### config.mk
export PLATFORM = asap7
export DESIGN_NAME = pipe_sequencer
export DESIGN_NICKNAME = d
export VERILOG_FILES = /design/src/rtl/pipe_sequencer.sv
export SDC_FILE = /design/constraint.sdc
export NUM_CORES = 1
export LEC_CHECK = 0
export BUFFER_PORTS_ARGS = -buffer_cell BUFx3_ASAP7_75t_R
export CORE_ASPECT_RATIO = 0.6
export CORE_MARGIN = 0.75
export CORE_UTILIZATION = 52
export CORNER = WC
export CTS_CLUSTER_DIAMETER = 40
export CTS_CLUSTER_SIZE = 24
export DETAILED_ROUTE_END_ITERATION = 8
export PLACE_DENSITY = 0.81
export SLEW_MARGIN = 20
export SYNTH_ARGS = -nofsm -noshare
export SYNTH_HDL_FRONTEND = slang
export SYNTH_SLANG_ARGS = --single-unit
### constraint.sdc
# times in ps, capacitances in fF
create_clock -name clk -period 715 [get_ports clk]
set_input_delay 178.75 -clock clk [delete_from_list [all_inputs] [get_ports clk]]
set_output_delay 178.75 -clock clk [all_outputs]
set_load 2 [all_outputs]
### src/rtl/pipe_sequencer.sv
// pipe_sequencer
//   Control block for the 3-stage pipeline (fetch, decode/register-read, execute/writeback).
//   It sequences post-reset fill, normal run, RAW-hazard stalls, halt/drain and resume.
//
// Ports
//   clk          in   clock, all state updates on rising edge
//   reset        in   synchronous, active-high
//   dec_valid    in   decode stage holds a real instruction
//   dec_rs1/2    in   decode source registers
//   dec_use_rs1/2 in  instruction reads rs1 / rs2
//   halt_req     in   decode stage holds a halt instruction
//   resume       in   single-cycle restart request (honoured only in HALTED)
//   ex_rd/ex_wen in   destination and write enable in the execute stage
//   wb_rd/wb_wen in   destination and write enable in writeback
//   pc_en        out  PC may advance
//   fetch_en     out  fetch register may load
//   bubble       out  decode register latches reg_wr_en=0 (NOP)
//   halted       out  pipeline halted and drained (registered)
//   stall_count  out  saturating count of hazard-stall cycles (registered)
//
// state  | meaning
// FILL   | program memory / fetch register filling, bubbles issued
// RUN    | normal issue, stalls on RAW hazards, accepts halt
// DRAIN  | in-flight instructions retire, nothing new issued
// HALTED | drained and idle, waiting for resume

module pipe_sequencer #(
    parameter int FILL_CYCLES  = 2,
    parameter int DRAIN_CYCLES = 2,
    parameter int CNT_WIDTH    = 16
) (
    input  logic                 clk,
    input  logic                 reset,
    input  logic                 dec_valid,
    input  logic [4:0]           dec_rs1,
    input  logic [4:0]           dec_rs2,
    input  logic                 dec_use_rs1,
    input  logic                 dec_use_rs2,
    input  logic                 halt_req,
    input  logic                 resume,
    input  logic [4:0]           ex_rd,
    input  logic                 ex_wen,
    input  logic [4:0]           wb_rd,
    input  logic                 wb_wen,
    output logic                 pc_en,
    output logic                 fetch_en,
    output logic                 bubble,
    output logic                 halted,
    output logic [CNT_WIDTH-1:0] stall_count
);

    localparam int MAX_CYC = (FILL_CYCLES > DRAIN_CYCLES) ? FILL_CYCLES : DRAIN_CYCLES;
    localparam int CW      = (MAX_CYC > 1) ? $clog2(MAX_CYC) : 1;

    typedef enum logic [1:0] {
        FILL   = 2'd0,
        RUN    = 2'd1,
        DRAIN  = 2'd2,
        HALTED = 2'd3
    } state_t;

    state_t          state, state_n;
    logic [CW-1:0]   cnt, cnt_n;
    logic            stall_inc;
    logic            m1, m2, hz;
    logic            pc_en_s, fetch_en_s, bubble_s;

    // No write-through in the register file, so any in-flight writer of a
    // source register forces a stall. x0 is hardwired and never conflicts.
    assign m1 = dec_use_rs1 && (dec_rs1 != 5'd0) &&
                ((ex_wen && (ex_rd == dec_rs1)) || (wb_wen && (wb_rd == dec_rs1)));
    assign m2 = dec_use_rs2 && (dec_rs2 != 5'd0) &&
                ((ex_wen && (ex_rd == dec_rs2)) || (wb_wen && (wb_rd == dec_rs2)));
    assign hz = dec_valid && (m1 || m2);

    always_comb begin
        state_n    = state;
        cnt_n      = cnt;
        stall_inc  = 1'b0;
        pc_en_s    = 1'b0;
        fetch_en_s = 1'b0;
        bubble_s   = 1'b1;
        case (state)
            FILL: begin
                pc_en_s    = 1'b1;
                fetch_en_s = 1'b1;
                if (cnt == '0) state_n = RUN;
                else           cnt_n   = cnt - 1'b1;
            end
            RUN: begin
                if (hz) begin
                    stall_inc = 1'b1;
                end else if (halt_req) begin
                    // halt instruction itself is turned into a bubble
                    state_n = DRAIN;
                    cnt_n   = CW'(DRAIN_CYCLES - 1);
                end else begin
                    pc_en_s    = 1'b1;
                    fetch_en_s = 1'b1;
                    bubble_s   = 1'b0;
                end
            end
            DRAIN: begin
                if (cnt == '0) state_n = HALTED;
                else           cnt_n   = cnt - 1'b1;
            end
            HALTED: begin
                if (resume) begin
                    state_n = FILL;
                    cnt_n   = CW'(FILL_CYCLES - 1);
                end
            end
            default: begin
                state_n = FILL;
                cnt_n   = CW'(FILL_CYCLES - 1);
            end
        endcase
    end

    // Reset overrides the combinational outputs immediately, not just on the edge.
    assign pc_en    = pc_en_s    && !reset;
    assign fetch_en = fetch_en_s && !reset;
    assign bubble   = bubble_s   || reset;

    always_ff @(posedge clk) begin
        if (reset) begin
            state       <= FILL;
            cnt         <= CW'(FILL_CYCLES - 1);
            stall_count <= '0;
            halted      <= 1'b0;
        end else begin
            state  <= state_n;
            cnt    <= cnt_n;
            halted <= (state_n == HALTED);
            if (stall_inc && (stall_count != '1))
                stall_count <= stall_count + 1'b1;
        end
    end

endmodule

==> tab_implementation.tex, run 1 <==
\begin{tabular}{lr}
\hline
Metric & Value \\
\hline
\multicolumn{2}{l}{\textbf{Power and ir drop}} \\
Overall power of the completed layout & 51.6 uW \\
P\_leak & about 0.32 uW \\
VDD IR max & a little over 0.7 mV \\
Power Dens Cells & 2080 nW/um\^{}2 \\
\multicolumn{2}{l}{\textbf{Worst setup path}} \\
Critical path arrival & slightly above 500 ps \\
CP Max Fanout & 4 \\
Capture point of the critical path & bubble \\
Delay of the slowest cell on the worst path & between 50 and 60 ps \\
Worst flop-to-flop path startpoint & stall\_count[0]\$\_SDFFE\_PP0P\_ \\
Worst setup slack for register-to-register paths & roughly 65 ps \\
Slowest cell on crit path & OR4x1\_ASAP7\_75t\_R \\
Crit path required time & 536 ps \\
Worst flop-to-flop path endpoint & stall\_count[12]\$\_SDFFE\_PP0P\_ \\
Type of the setup path with the least slack & input pin to primary output \\
Reg2Reg Depth & 7 \\
Library cell appearing most often on the critical path & BUFx3\_ASAP7\_75t\_R \\
Kind of capture point of the worst setup path & primary output \\
Startpoint type of the worst setup path & input pin \\
Cell Chain, Critical Path & BUFx3 -> XNOR2x2 -> OA211x2 -> AND4x1 -> OA21x2 -> OR3x1 -> OR4x1 -> BUFx3 \\
Worst setup path startpoint & dec\_rs2[3] \\
\multicolumn{2}{l}{\textbf{STA}} \\
Worst clock skew & approximately 7.3 ps \\
Minimum clock period & roughly 700 ps \\
Setup repair after global routing missed its margin & no \\
Headroom to the max-slew limit & approximately 39\% \\
Final setup violation count & 0 \\
Fin. max-slew vios & 0 \\
Measured slew at the worst slew-check pin & 194 ps \\
FMAX & between 1000 and 1500 MHz \\
Total negative slack & 0 ps \\
Period utilization & a little over nine tenths \\
Final hold vios & 0 \\
\multicolumn{2}{l}{\textbf{Drt}} \\
DRT Wirelength & approximately 420 um \\
Number of vias in the routed layout & 1660 \\
Avg Vias per Cell & 6.69 \\
Number of iterations in the first detailed-routing pass & 2 \\
Iteration-0 DRC Markers & 32 \\
Detail Route Antenna Nets & 0 \\
Routed wire per std cell & between 1.5 and 2 um \\
DRC violations left & 0 \\
\multicolumn{2}{l}{\textbf{Floorplan}} \\
Core ar. & 36.7 sq um \\
I/O pin count & 49 \\
Initial standard-cell utilization of the core & between 50 and 60\% \\
Overall die area & 60.0 sq um \\
Vertical die dimension & roughly 6.3 um \\
Std cell rows & 17 \\
Die span in x & around 9.5 um \\
\multicolumn{2}{l}{\textbf{Final layout}} \\
Non-filler instance count after layout & roughly 250 \\
Share of layout cells above drive strength 1 & approximately two fifths \\
Multi-input gate area & roughly 12 sq um \\
Antenna cells & 0 \\
Final Core Density & between 60\% and 70\% \\
Area grow syn2layout & 24.0\% \\
Count of nets after finishing & between 200 and 250 \\
\# fillers & slightly above 200 \\
FF/Latch Area & about 6 sq um \\
\multicolumn{2}{l}{\textbf{Global routing}} \\
Number of global-route vias before repair & roughly 1700 \\
Pin count of the biggest net entering global routing & 24 \\
Top Usage Layer GRT & M2 \\
Final global-route overflow total & 0 \\
M4 layer usage reported by global route & 2.43\% \\
M3 track demand over resource & 16.6\% \\
Global-route total usage across every layer & between 8 and 9\% \\
Grt M2 use & 20.5\% \\
First-pass GRT wire length & $\sim$690 um \\
\multicolumn{2}{l}{\textbf{Status}} \\
Result of the run & completed \\
\multicolumn{2}{l}{\textbf{Clocking}} \\
Clock root buffer & BUFx2\_ASAP7\_75t\_R \\
Number of H-tree levels & 1 \\
Total setup buffers inserted after CTS & 0 \\
Clock latency at the later pin of the worst-skew pair & a little under 70 ps \\
Number of buffers inserted during clock tree synthesis & 3 \\
Number of gates resized after cts & 0 \\
Clock Tree Buf Depth & 2 \\
Clock slew seen by the registers of the worst setup and hold paths & approximately 52 ps \\
Clock tree from TritonCTS & done \\
Total clock sinks & 20 \\
Cts hold-fix bufs & 0 \\
\multicolumn{2}{l}{\textbf{Yosys}} \\
Share of synthesized registers carrying an async set or reset & 0\% \\
Most frequently used cell type in the post-synthesis netlist & INVx1\_ASAP7\_75t\_R \\
Number of warnings printed during yosys synthesis & 1 \\
Fraction of synthesized cell area taken by the top area cell type & 29.1\% \\
Post-synthesis net count & 199 \\
Instance count of the mapped netlist & between 150 and 200 \\
Biggest area contributors in the synthesized netlist & DFFHQNx1\_ASAP7\_75t\_R 29\%, XNOR2x2\_ASAP7\_75t\_R 11\%, INVx1\_ASAP7\_75t\_R 7.4\% \\
Average cell area after synthesis & 0.118 sq um \\
Sequential-to-total area share from yosys stat & between 20\% and 30\% \\
Unique cell type count in the Yosys netlist & 29 \\
Main flop type after synthesis & DFFHQNx1\_ASAP7\_75t\_R \\
Cell taking the most area after synthesis & DFFHQNx1\_ASAP7\_75t\_R \\
Count of state elements after synthesis & 20 \\
Combined area of all synthesized cells & around 20 sq um \\
Most frequent cells after synthesis & 34 x INVx1\_ASAP7\_75t\_R, 20 x DFFHQNx1\_ASAP7\_75t\_R, 15 x AND3x1\_ASAP7\_75t\_R \\
\multicolumn{2}{l}{\textbf{Placed design}} \\
Number of placed instances, taps included & 245 \\
Number of port buffers & 48 \\
HPWL after detailed placement & about 360 um \\
Routability Congestion & 0.601 \\
\multicolumn{2}{l}{\textbf{Min path}} \\
Worst Hold Launch & stall\_count[15]\$\_SDFFE\_PP0P\_ \\
Class of the tightest hold or removal check & register to register \\
Hold-critical path depth & 1 \\
\multicolumn{2}{l}{\textbf{Flow run}} \\
Number of max-cap violations & 0 \\
\hline
\end{tabular}
-- worst max-delay path, delay by kind of cell --
family / cells / cell delay, ps
xor+xnor: 1 / 51
simple gates: 3 / 137
buf+inv: 2 / 55
compound gates: 2 / 94
-- area by class of cell --
type	count	area share, %
well taps	34	3.99
clock buffers	3	0.880
flip-flops and latches	20	23.5
repair buffers	48	16.9
inverters	34	5.98
multi-input cells	109	48.8
-- registers in the layout, indices dropped and copies added (netlist names) --
name,flops
stall_count,16
state,2
cnt,1
halted,1
-- layer usage --
layer	routed length, um	vias up
M7	0	-
M6	0	0
M5	28	0
M4	31	38
M3	188	101
M2	166	857
M1	-	664
-- how the worst min path moves through the flow --
stage	end	slack (ps)
floorplan	stall_count[14]$_SDFFE_PP0P_	88
global placement	stall_count[14]$_SDFFE_PP0P_	90
detailed placement	stall_count[14]$_SDFFE_PP0P_	93
CTS	stall_count[14]$_SDFFE_PP0P_	93
global route	stall_count[14]$_SDFFE_PP0P_	98
finish	stall_count[14]$_SDFFE_PP0P_	93
-- cell families after synthesis --
family | share of synthesized area [%]
AOI/OAI and AO/OA | 21.8
xor gates and xnor gates | 11.2
buffers and inverters | 10.4
DFF | 29.1
and+or+nand+nor | 27.5
-- report_power, final --
part           internal (uW)  total [uW]  leakage [uW]  switching (uW)
Sequential              26.8        27.6        0.0512           0.685
Combinational           7.54        13.2         0.269            5.39
Clock                   3.41        10.8       0.00283            7.43
Total                   37.8        51.6         0.323            13.5
-- placed cells by master (no fill, tap or decap), types with 3 or more instances in the layout --
cell type,instances
AND2x2_ASAP7_75t_R,7
AND3x1_ASAP7_75t_R,15
AND4x1_ASAP7_75t_R,5
AO21x1_ASAP7_75t_R,13
AOI211x1_ASAP7_75t_R,3
AOI22x1_ASAP7_75t_R,3
BUFx2_ASAP7_75t_R,3
BUFx3_ASAP7_75t_R,48
DFFHQNx1_ASAP7_75t_R,20
INVx1_ASAP7_75t_R,34
NAND2x1_ASAP7_75t_R,12
NOR2x1_ASAP7_75t_R,6
OA211x2_ASAP7_75t_R,3
OA21x2_ASAP7_75t_R,6
OR4x1_ASAP7_75t_R,5
OR5x1_ASAP7_75t_R,3
XNOR2x2_ASAP7_75t_R,14
-- per-stage QoR --
stage          hold slack (ps)  setup slack [ps]  cell area [sq um]
6_report                  92.9              19.3               24.9
5_1_grt                   97.7              11.4               24.9
4_1_cts                   93.1              18.8               24.9
3_5_place_dp              93.3              19.0               24.6
3_3_place_gp              90.4              20.5               24.6
2_1_floorplan             87.6              55.4               20.0
No activity file was read; power rests on OpenSTA's default activity.
==> inputs of run 2 (changes only) <==
==> config.mk (replaced) <==
export PLATFORM = asap7
export DESIGN_NAME = pipe_sequencer
export DESIGN_NICKNAME = d
export VERILOG_FILES = /design/src/rtl/pipe_sequencer.sv
export SDC_FILE = /design/constraint.sdc
export NUM_CORES = 1
export LEC_CHECK = 0
export CORE_ASPECT_RATIO = 0.6
export CORE_MARGIN = 0.75
export CORE_UTILIZATION = 62
export CORNER = WC
export CTS_CLUSTER_DIAMETER = 40
export CTS_CLUSTER_SIZE = 24
export DETAILED_ROUTE_END_ITERATION = 8
export DONT_BUFFER_PORTS = 1
export GPL_TIMING_DRIVEN = 0
export PLACE_DENSITY = 0.8
export SLEW_MARGIN = 20
export SYNTH_ARGS = -nofsm -noshare
export SYNTH_HDL_FRONTEND = slang
export SYNTH_SLANG_ARGS = --single-unit
==> run 2 against run 1 <==
Net effect:
- setup slack better by 26 ps
- critical path depth is 1 lower
- combinational power is 32% lower
- count of clock-buffer cells in the layout stayed put
- via count is 10% lower
==> tab_implementation.tex, run 2 (synthesis results as in run 1) <==
\begin{tabular}{lr}
\hline
Metric & Value \\
\hline
\multicolumn{2}{l}{\textbf{Final layout}} \\
Highest-count cells in the layout ignoring fill and taps & 34 x INVx1\_ASAP7\_75t\_R, 20 x DFFHQNx1\_ASAP7\_75t\_R, 15 x AND3x1\_ASAP7\_75t\_R \\
Share of layout cells above drive strength 1 & 27.6\% (-14 points) \\
Commonest non-fill, non-tap cell in the layout & INVx1\_ASAP7\_75t\_R \\
\# fillers & 170 (-17\%) \\
Antenna cells & 0 (unchanged) \\
Count of nets after finishing & 204 (-17\%) \\
Multi-input gate area & 12.1 sq um (unchanged) \\
FF/Latch Area & 5.83 sq um (unchanged) \\
Area grow syn2layout & 6.11\% \\
Biggest registers after layout & stall\_count: 16 flops, state: 2 flops \\
Number of flip-flops under the largest register name & 16 (unchanged) \\
Register bank with the most flops & stall\_count \\
\multicolumn{2}{l}{\textbf{Drt}} \\
Iteration-0 DRC Markers & 28 (-13\%) \\
DRC violations left & 0 (unchanged) \\
Detail Route Antenna Nets & 0 (unchanged) \\
DRT Wirelength & 388 um (-6.5\%) \\
Number of iterations in the first detailed-routing pass & 2 (unchanged) \\
Number of vias in the routed layout & 1490 (-10\%) \\
Routed wire per std cell & 1.88 um (+13\%) \\
Avg Vias per Cell & 7.23 (+8.1\%) \\
\multicolumn{2}{l}{\textbf{Worst setup path}} \\
Startpoint type of the worst setup path & input pin \\
Type of the setup path with the least slack & input pin to primary output \\
CP Max Fanout & 4 (unchanged) \\
Kind of capture point of the worst setup path & primary output \\
Delay of the slowest cell on the worst path & 52 ps (-8 ps) \\
Cell Chain, Critical Path & XNOR2x2 -> OA211x2 -> AND4x1 -> OA21x2 -> OR3x1 -> AOI211x1 -> BUFx2 \\
Worst setup slack for register-to-register paths & 101 ps (+36 ps) \\
Worst setup path startpoint & dec\_rs2[3] \\
Worst flop-to-flop path endpoint & stall\_count[12]\$\_SDFFE\_PP0P\_ \\
Reg2Reg Depth & 8 (+1) \\
Count of buffering cells on the critical path with inverters included & 1 (-1) \\
Top Family by Delay on Critical Path & compound AO/OA/AOI/OAI gates \\
Crit path required time & 536 ps (about the same) \\
Slowest cell on crit path & OR3x1\_ASAP7\_75t\_R \\
Worst flop-to-flop path startpoint & stall\_count[0]\$\_SDFFE\_PP0P\_ \\
CP Depth & 7 (-1) \\
Capture point of the critical path & pc\_en \\
Critical path arrival & 491 ps (-27 ps) \\
\multicolumn{2}{l}{\textbf{Power and ir drop}} \\
VDD IR max & 0.642 mV (-10\%) \\
P\_leak & 0.240 uW (-26\%) \\
Power Dens Cells & 2300 nW/um\^{}2 (+11\%) \\
\multicolumn{2}{l}{\textbf{Clocking}} \\
Total clock sinks & 20 (unchanged) \\
Cts hold-fix bufs & 0 (unchanged) \\
Clock latency at the later pin of the worst-skew pair & 71 ps (+3 ps) \\
Total setup buffers inserted after CTS & 0 (unchanged) \\
Number of buffers inserted during clock tree synthesis & 3 (unchanged) \\
Number of H-tree levels & 1 (unchanged) \\
Number of gates resized after cts & 0 (unchanged) \\
Clock slew seen by the registers of the worst setup and hold paths & 53 ps (about the same) \\
Clock tree from TritonCTS & done \\
Clock root buffer & BUFx2\_ASAP7\_75t\_R \\
Clock Tree Buf Depth & 2 (unchanged) \\
\multicolumn{2}{l}{\textbf{Floorplan}} \\
Die span in x & 8.84 um (-7.1\%) \\
I/O pin count & 49 (unchanged) \\
Core ar. & 31.5 sq um (-14\%) \\
Overall die area & 52.2 sq um (-13\%) \\
Std cell rows & 16 (-1) \\
Vertical die dimension & 5.91 um (-6.4\%) \\
Initial standard-cell utilization of the core & 63.7\% (+9.0 points) \\
\multicolumn{2}{l}{\textbf{STA}} \\
FMAX & 1490 MHz (+4.0\%) \\
Measured slew at the worst slew-check pin & 96.7 ps (-97.1 ps) \\
Fin. max-slew vios & 0 (unchanged) \\
Minimum clock period & 669 ps (-26.5 ps) \\
Final setup violation count & 0 (unchanged) \\
Final hold slack & 90.8 ps (-2.05 ps) \\
Total negative slack & 0 ps (unchanged) \\
Period utilization & 93.6\% (-3.7 points) \\
Worst clock skew & 8.67 ps (+1.35 ps) \\
Headroom to the max-slew limit & 69.8\% (+30 points) \\
Setup repair after global routing missed its margin & no \\
Setup WS post-layout & 45.7 ps (+26.5 ps) \\
Final hold vios & 0 (unchanged) \\
\multicolumn{2}{l}{\textbf{Placed design}} \\
Post-Place Worst Slack & 44.3 ps (+25.3 ps) \\
HPWL after detailed placement & 328 um (-8.1\%) \\
Number of port buffers & 0 (-100\%) \\
Routability Congestion & 0.542 (-9.7\%) \\
\multicolumn{2}{l}{\textbf{Status}} \\
Result of the run & completed \\
\multicolumn{2}{l}{\textbf{Global routing}} \\
Number of global-route vias before repair & 1512 (-9.1\%) \\
Pin count of the biggest net entering global routing & 13 (-46\%) \\
Global-route total usage across every layer & 9.61\% (+0.78 points) \\
Final global-route overflow total & 0 (unchanged) \\
First-pass GRT wire length & 635 um (-8.4\%) \\
\multicolumn{2}{l}{\textbf{Flow run}} \\
Number of max-cap violations & 0 (unchanged) \\
\multicolumn{2}{l}{\textbf{Min path}} \\
Class of the tightest hold or removal check & register to register \\
\hline
\end{tabular}
[run 2: cell types whose count changed in the layout (fill, tap and decap cells not counted)]
cell / previous run / this run
INVx3_ASAP7_75t_R: 0 / 1
BUFx2_ASAP7_75t_R: 3 / 8
BUFx6f_ASAP7_75t_R: 0 / 1
BUFx3_ASAP7_75t_R: 48 / 1
[run 2: worst min-delay path by stage]
stage	start	endpoint	slack, ps	depth (start not counted)
5_1_grt	stall_count[15]$_SDFFE_PP0P_	stall_count[14]$_SDFFE_PP0P_	100	1
2_1_floorplan	stall_count[15]$_SDFFE_PP0P_	stall_count[14]$_SDFFE_PP0P_	88	1
4_1_cts	stall_count[15]$_SDFFE_PP0P_	stall_count[14]$_SDFFE_PP0P_	92	1
3_3_place_gp	stall_count[15]$_SDFFE_PP0P_	stall_count[14]$_SDFFE_PP0P_	91	1
3_5_place_dp	stall_count[15]$_SDFFE_PP0P_	stall_count[14]$_SDFFE_PP0P_	93	1
6_report	stall_count[15]$_SDFFE_PP0P_	stall_count[14]$_SDFFE_PP0P_	91	1
[run 2: layer usage]
metal / part of all wire, % / track usage [%] / wire length [um] / vias up
M5: 6.2 / 3.04 / 24 / 0
M6: 0 / 0 / 0 / 0
M2: 37 / 19.3 / 142 / 751
M3: 46 / 20.1 / 179 / 125
M1: - / - / - / 583
M4: 11 / 4.20 / 42 / 31
M7: 0 / 0 / 0 / -
[run 2: layout make-up]
class | instances | share of cell area, %
buffer | 7 | 2.81
clock buffer | 3 | 1.03
clock inverter | 1 | 0.343
inverter | 34 | 6.99
multi-input combinational | 109 | 57.0
sequential | 20 | 27.4
tap | 32 | 4.39
[run 2: power by group]
group          total, uW  switching (uW)  internal [uW]
registers           27.6           0.697           26.8
logic               9.04            3.65           5.20
clock network       12.2            8.34           3.88
total               48.8            12.7           35.9
[run 2: metrics by stage]
step | cells | power (uW) | utilization, % | area (sq um)
2_1_floorplan | 170 | 37.0 | - | 20.0
6_report | 206 | 48.8 | 67.5 | 21.3
5_1_grt | 206 | 50.3 | 67.5 | 21.3
4_1_cts | 206 | 48.8 | 67.5 | 21.3
3_5_place_dp | 202 | 37.8 | 66.6 | 21.0
3_3_place_gp | 202 | 37.6 | 66.6 | 21.0
==> inputs of run 3 (changes only) <==
--- a/config.mk
+++ b/config.mk
@@ -7,14 +7,14 @@
 export LEC_CHECK = 0
 export CORE_ASPECT_RATIO = 0.6
 export CORE_MARGIN = 0.75
-export CORE_UTILIZATION = 62
+export CORE_UTILIZATION = 67
 export CORNER = WC
 export CTS_CLUSTER_DIAMETER = 40
 export CTS_CLUSTER_SIZE = 24
 export DETAILED_ROUTE_END_ITERATION = 8
 export DONT_BUFFER_PORTS = 1
 export GPL_TIMING_DRIVEN = 0
-export PLACE_DENSITY = 0.8
+export PLACE_DENSITY = 0.86
 export SLEW_MARGIN = 20
 export SYNTH_ARGS = -nofsm -noshare
 export SYNTH_HDL_FRONTEND = slang
==> constraint.sdc (replaced) <==
# times in ps, capacitances in fF
create_clock -name clk -period 800 [get_ports clk]
set_input_delay 200 -clock clk [delete_from_list [all_inputs] [get_ports clk]]
set_output_delay 200 -clock clk [all_outputs]
set_load 2 [all_outputs]
==> run 3 against run 2 <==
Net effect:
- power decreased by 10%
- sequential power down 11%
- combinational power decreased by 9.7%
- via count grew 3.4%
- first-iteration DRC count rose by 21%
- worst hold slack better by 3.2 ps
- count of clock-buffer cells in the layout stayed put
- non-clock buffer count is the same
- routed wire length is the same
- die area decreased by 5.9%
- clock skew is 1.5 ps lower
- critical endpoint unchanged
- largest cell class unchanged
- highest routed layer unchanged
==> tab_implementation.tex, run 3 (synthesis results as in run 1) <==
\begin{tabular}{lr}
\hline
Metric & Value \\
\hline
\multicolumn{2}{l}{\textbf{Status}} \\
Result of the run & completed \\
\multicolumn{2}{l}{\textbf{Final layout}} \\
Count of nets after finishing & 204 (unchanged) \\
Commonest non-fill, non-tap cell in the layout & INVx1\_ASAP7\_75t\_R \\
Number of flip-flops under the largest register name & 16 (unchanged) \\
Area grow syn2layout & 5.82\% \\
\# fillers & 147 (-14\%) \\
Antenna cells & 0 (unchanged) \\
Highest-count cells in the layout ignoring fill and taps & 34 x INVx1\_ASAP7\_75t\_R, 20 x DFFHQNx1\_ASAP7\_75t\_R, 15 x AND3x1\_ASAP7\_75t\_R \\
Register bank with the most flops & stall\_count \\
Share of layout cells above drive strength 1 & 27.6\% (unchanged) \\
Post-route cell area & 21.2 sq um (-0.27\%) \\
Biggest registers after layout & stall\_count: 16 flops, state: 2 flops \\
\multicolumn{2}{l}{\textbf{Clocking}} \\
Clock latency at the later pin of the worst-skew pair & 71 ps (about the same) \\
Total clock sinks & 20 (unchanged) \\
Clock tree from TritonCTS & done \\
Clock Tree Buf Depth & 2 (unchanged) \\
Number of buffers inserted during clock tree synthesis & 3 (unchanged) \\
Total setup buffers inserted after CTS & 0 (unchanged) \\
Cts hold-fix bufs & 0 (unchanged) \\
Clock root buffer & BUFx2\_ASAP7\_75t\_R \\
Number of H-tree levels & 1 (unchanged) \\
Clock slew seen by the registers of the worst setup and hold paths & 55 ps (+2 ps) \\
Number of gates resized after cts & 0 (unchanged) \\
\multicolumn{2}{l}{\textbf{Drt}} \\
Iteration-0 DRC Markers & 34 (+21\%) \\
DRC violations left & 0 (unchanged) \\
Number of iterations in the first detailed-routing pass & 4 (+2) \\
Routed wire per std cell & 1.90 um (+0.98\%) \\
Avg Vias per Cell & 7.55 (+4.4\%) \\
Detail Route Antenna Nets & 0 (unchanged) \\
Number of vias in the routed layout & 1540 (+3.4\%) \\
DRT Wirelength & 388 um (unchanged) \\
\multicolumn{2}{l}{\textbf{Min path}} \\
Worst Hold Launch & stall\_count[15]\$\_SDFFE\_PP0P\_ \\
Worst Hold Endpoint & stall\_count[14]\$\_SDFFE\_PP0P\_ \\
Hold-critical path depth & 1 (unchanged) \\
Class of the tightest hold or removal check & register to register \\
\multicolumn{2}{l}{\textbf{Floorplan}} \\
Die span in x & 8.56 um (-3.2\%) \\
Core ar. & 28.4 sq um (-9.7\%) \\
Vertical die dimension & 5.74 um (-2.8\%) \\
Initial standard-cell utilization of the core & 70.5\% (+6.9 points) \\
I/O pin count & 49 (unchanged) \\
Std cell rows & 15 (-1) \\
Overall die area & 49.1 sq um (-5.9\%) \\
\multicolumn{2}{l}{\textbf{Global routing}} \\
Global-route total usage across every layer & 10.1\% (+0.47 points) \\
First-pass GRT wire length & 645 um (+1.6\%) \\
Pin count of the biggest net entering global routing & 13 (unchanged) \\
Number of global-route vias before repair & 1525 (+0.86\%) \\
Final global-route overflow total & 0 (unchanged) \\
\multicolumn{2}{l}{\textbf{Power and ir drop}} \\
Power Dens Cells & 2070 nW/um\^{}2 (-9.9\%) \\
P\_leak & 0.240 uW (unchanged) \\
Overall power of the completed layout & 43.9 uW (-10\%) \\
VDD IR max & 0.551 mV (-14\%) \\
\multicolumn{2}{l}{\textbf{STA}} \\
Final setup violation count & 0 (unchanged) \\
Total negative slack & 0 ps (unchanged) \\
FMAX & 1400 MHz \\
Final hold vios & 0 (unchanged) \\
Headroom to the max-slew limit & 70.5\% (+0.77 points) \\
Worst clock skew & 7.16 ps (-1.51 ps) \\
Setup WS post-layout & 87.2 ps (+41.5 ps) \\
Final hold slack & 94.0 ps (+3.19 ps) \\
Setup repair after global routing missed its margin & no \\
Period utilization & between 80\% and 90\% \\
Minimum clock period & between 700 and 800 ps \\
Fin. max-slew vios & 0 (unchanged) \\
Measured slew at the worst slew-check pin & 94.2 ps (-2.47 ps) \\
\multicolumn{2}{l}{\textbf{Worst setup path}} \\
Startpoint type of the worst setup path & input pin \\
Cell Chain, Critical Path & XNOR2x2 -> OA211x2 -> AND4x1 -> OA21x2 -> OR3x1 -> AOI211x1 -> BUFx2 \\
Reg2Reg Depth & 8 (unchanged) \\
Worst flop-to-flop path endpoint & stall\_count[12]\$\_SDFFE\_PP0P\_ \\
Delay of the slowest cell on the worst path & 53 ps (about the same) \\
Type of the setup path with the least slack & input pin to primary output \\
Kind of capture point of the worst setup path & primary output \\
Crit path required time & 600 ps (+64 ps) \\
CP Max Fanout & 4 (unchanged) \\
Critical path arrival & 513 ps (+22 ps) \\
Worst flop-to-flop path startpoint & stall\_count[0]\$\_SDFFE\_PP0P\_ \\
Slowest cell on crit path & OR3x1\_ASAP7\_75t\_R \\
Worst setup slack for register-to-register paths & 185 ps (+84 ps) \\
\multicolumn{2}{l}{\textbf{Placed design}} \\
Post-Place Worst Slack & 84.4 ps (+40.1 ps) \\
Number of port buffers & 0 (unchanged) \\
HPWL after detailed placement & 320 um (-2.4\%) \\
Routability Congestion & 0.531 (-2.0\%) \\
Placed standard-cell area & 20.9 sq um (-0.28\%) \\
\multicolumn{2}{l}{\textbf{Flow run}} \\
Number of max-cap violations & 0 (unchanged) \\
\hline
\end{tabular}
run 3: cell counts in the layout (fill, tap and decap cells not counted):
No cell type changed its count.
run 3: worst max-delay path by stage:
stage	from	end	cells past startpoint
2_1_floorplan	dec_rs2[3]	pc_en	7
3_3_place_gp	dec_rs2[3]	pc_en	7
3_5_place_dp	dec_rs2[3]	pc_en	7
4_1_cts	dec_rs2[3]	pc_en	7
5_1_grt	dec_rs2[3]	pc_en	7
6_report	dec_rs2[3]	pc_en	7
run 3: worst max-delay path, delay by kind of cell:
kind / cells / cell delay (ps)
buffers and inverters: 1 / 48
XOR/XNOR: 1 / 46
AO/OA/AOI/OAI: 3 / 138
AND/OR/NAND/NOR: 2 / 79
run 3: stage by stage:
step / instances / utilization (%)
after CTS: 204 / 74.6
after floorplan: 170 / -
after detailed placement: 200 / 73.6
after global placement: 200 / 73.6
final: 204 / 74.6
after global routing: 204 / 74.6
run 3: report_power, final:
group          leakage (uW)  internal, uW  switching (uW)
clock network       0.00389          3.47            7.57
registers            0.0512          24.0           0.618
logic                 0.184          4.65            3.33
total                 0.240          32.1            11.5
run 3: final cells by class:
cell class / count / area [sq um] / share of cell area (%)
plain buffers: 7 / 0.598 / 2.82
clock buffers: 3 / 0.219 / 1.03
clock inverters: 1 / 0.0729 / 0.344
inverters: 34 / 1.49 / 7.01
multi-input cells: 109 / 12.1 / 57.2
flip-flops and latches: 20 / 5.83 / 27.5
well taps: 30 / 0.875 / 4.12
run 3: layer usage:
metal | routed length (um) | share of wire (%) | GRT usage (%) | up-vias
M1 | - | - | - | 583
M2 | 136 | 35 | 20.3 | 798
M3 | 172 | 44 | 19.8 | 125
M6 | 0 | 0 | 0 | 0
M7 | 0 | 0 | 0 | -
M4 | 52 | 13 | 5.07 | 34
M5 | 28 | 7.2 | 4.12 | 0
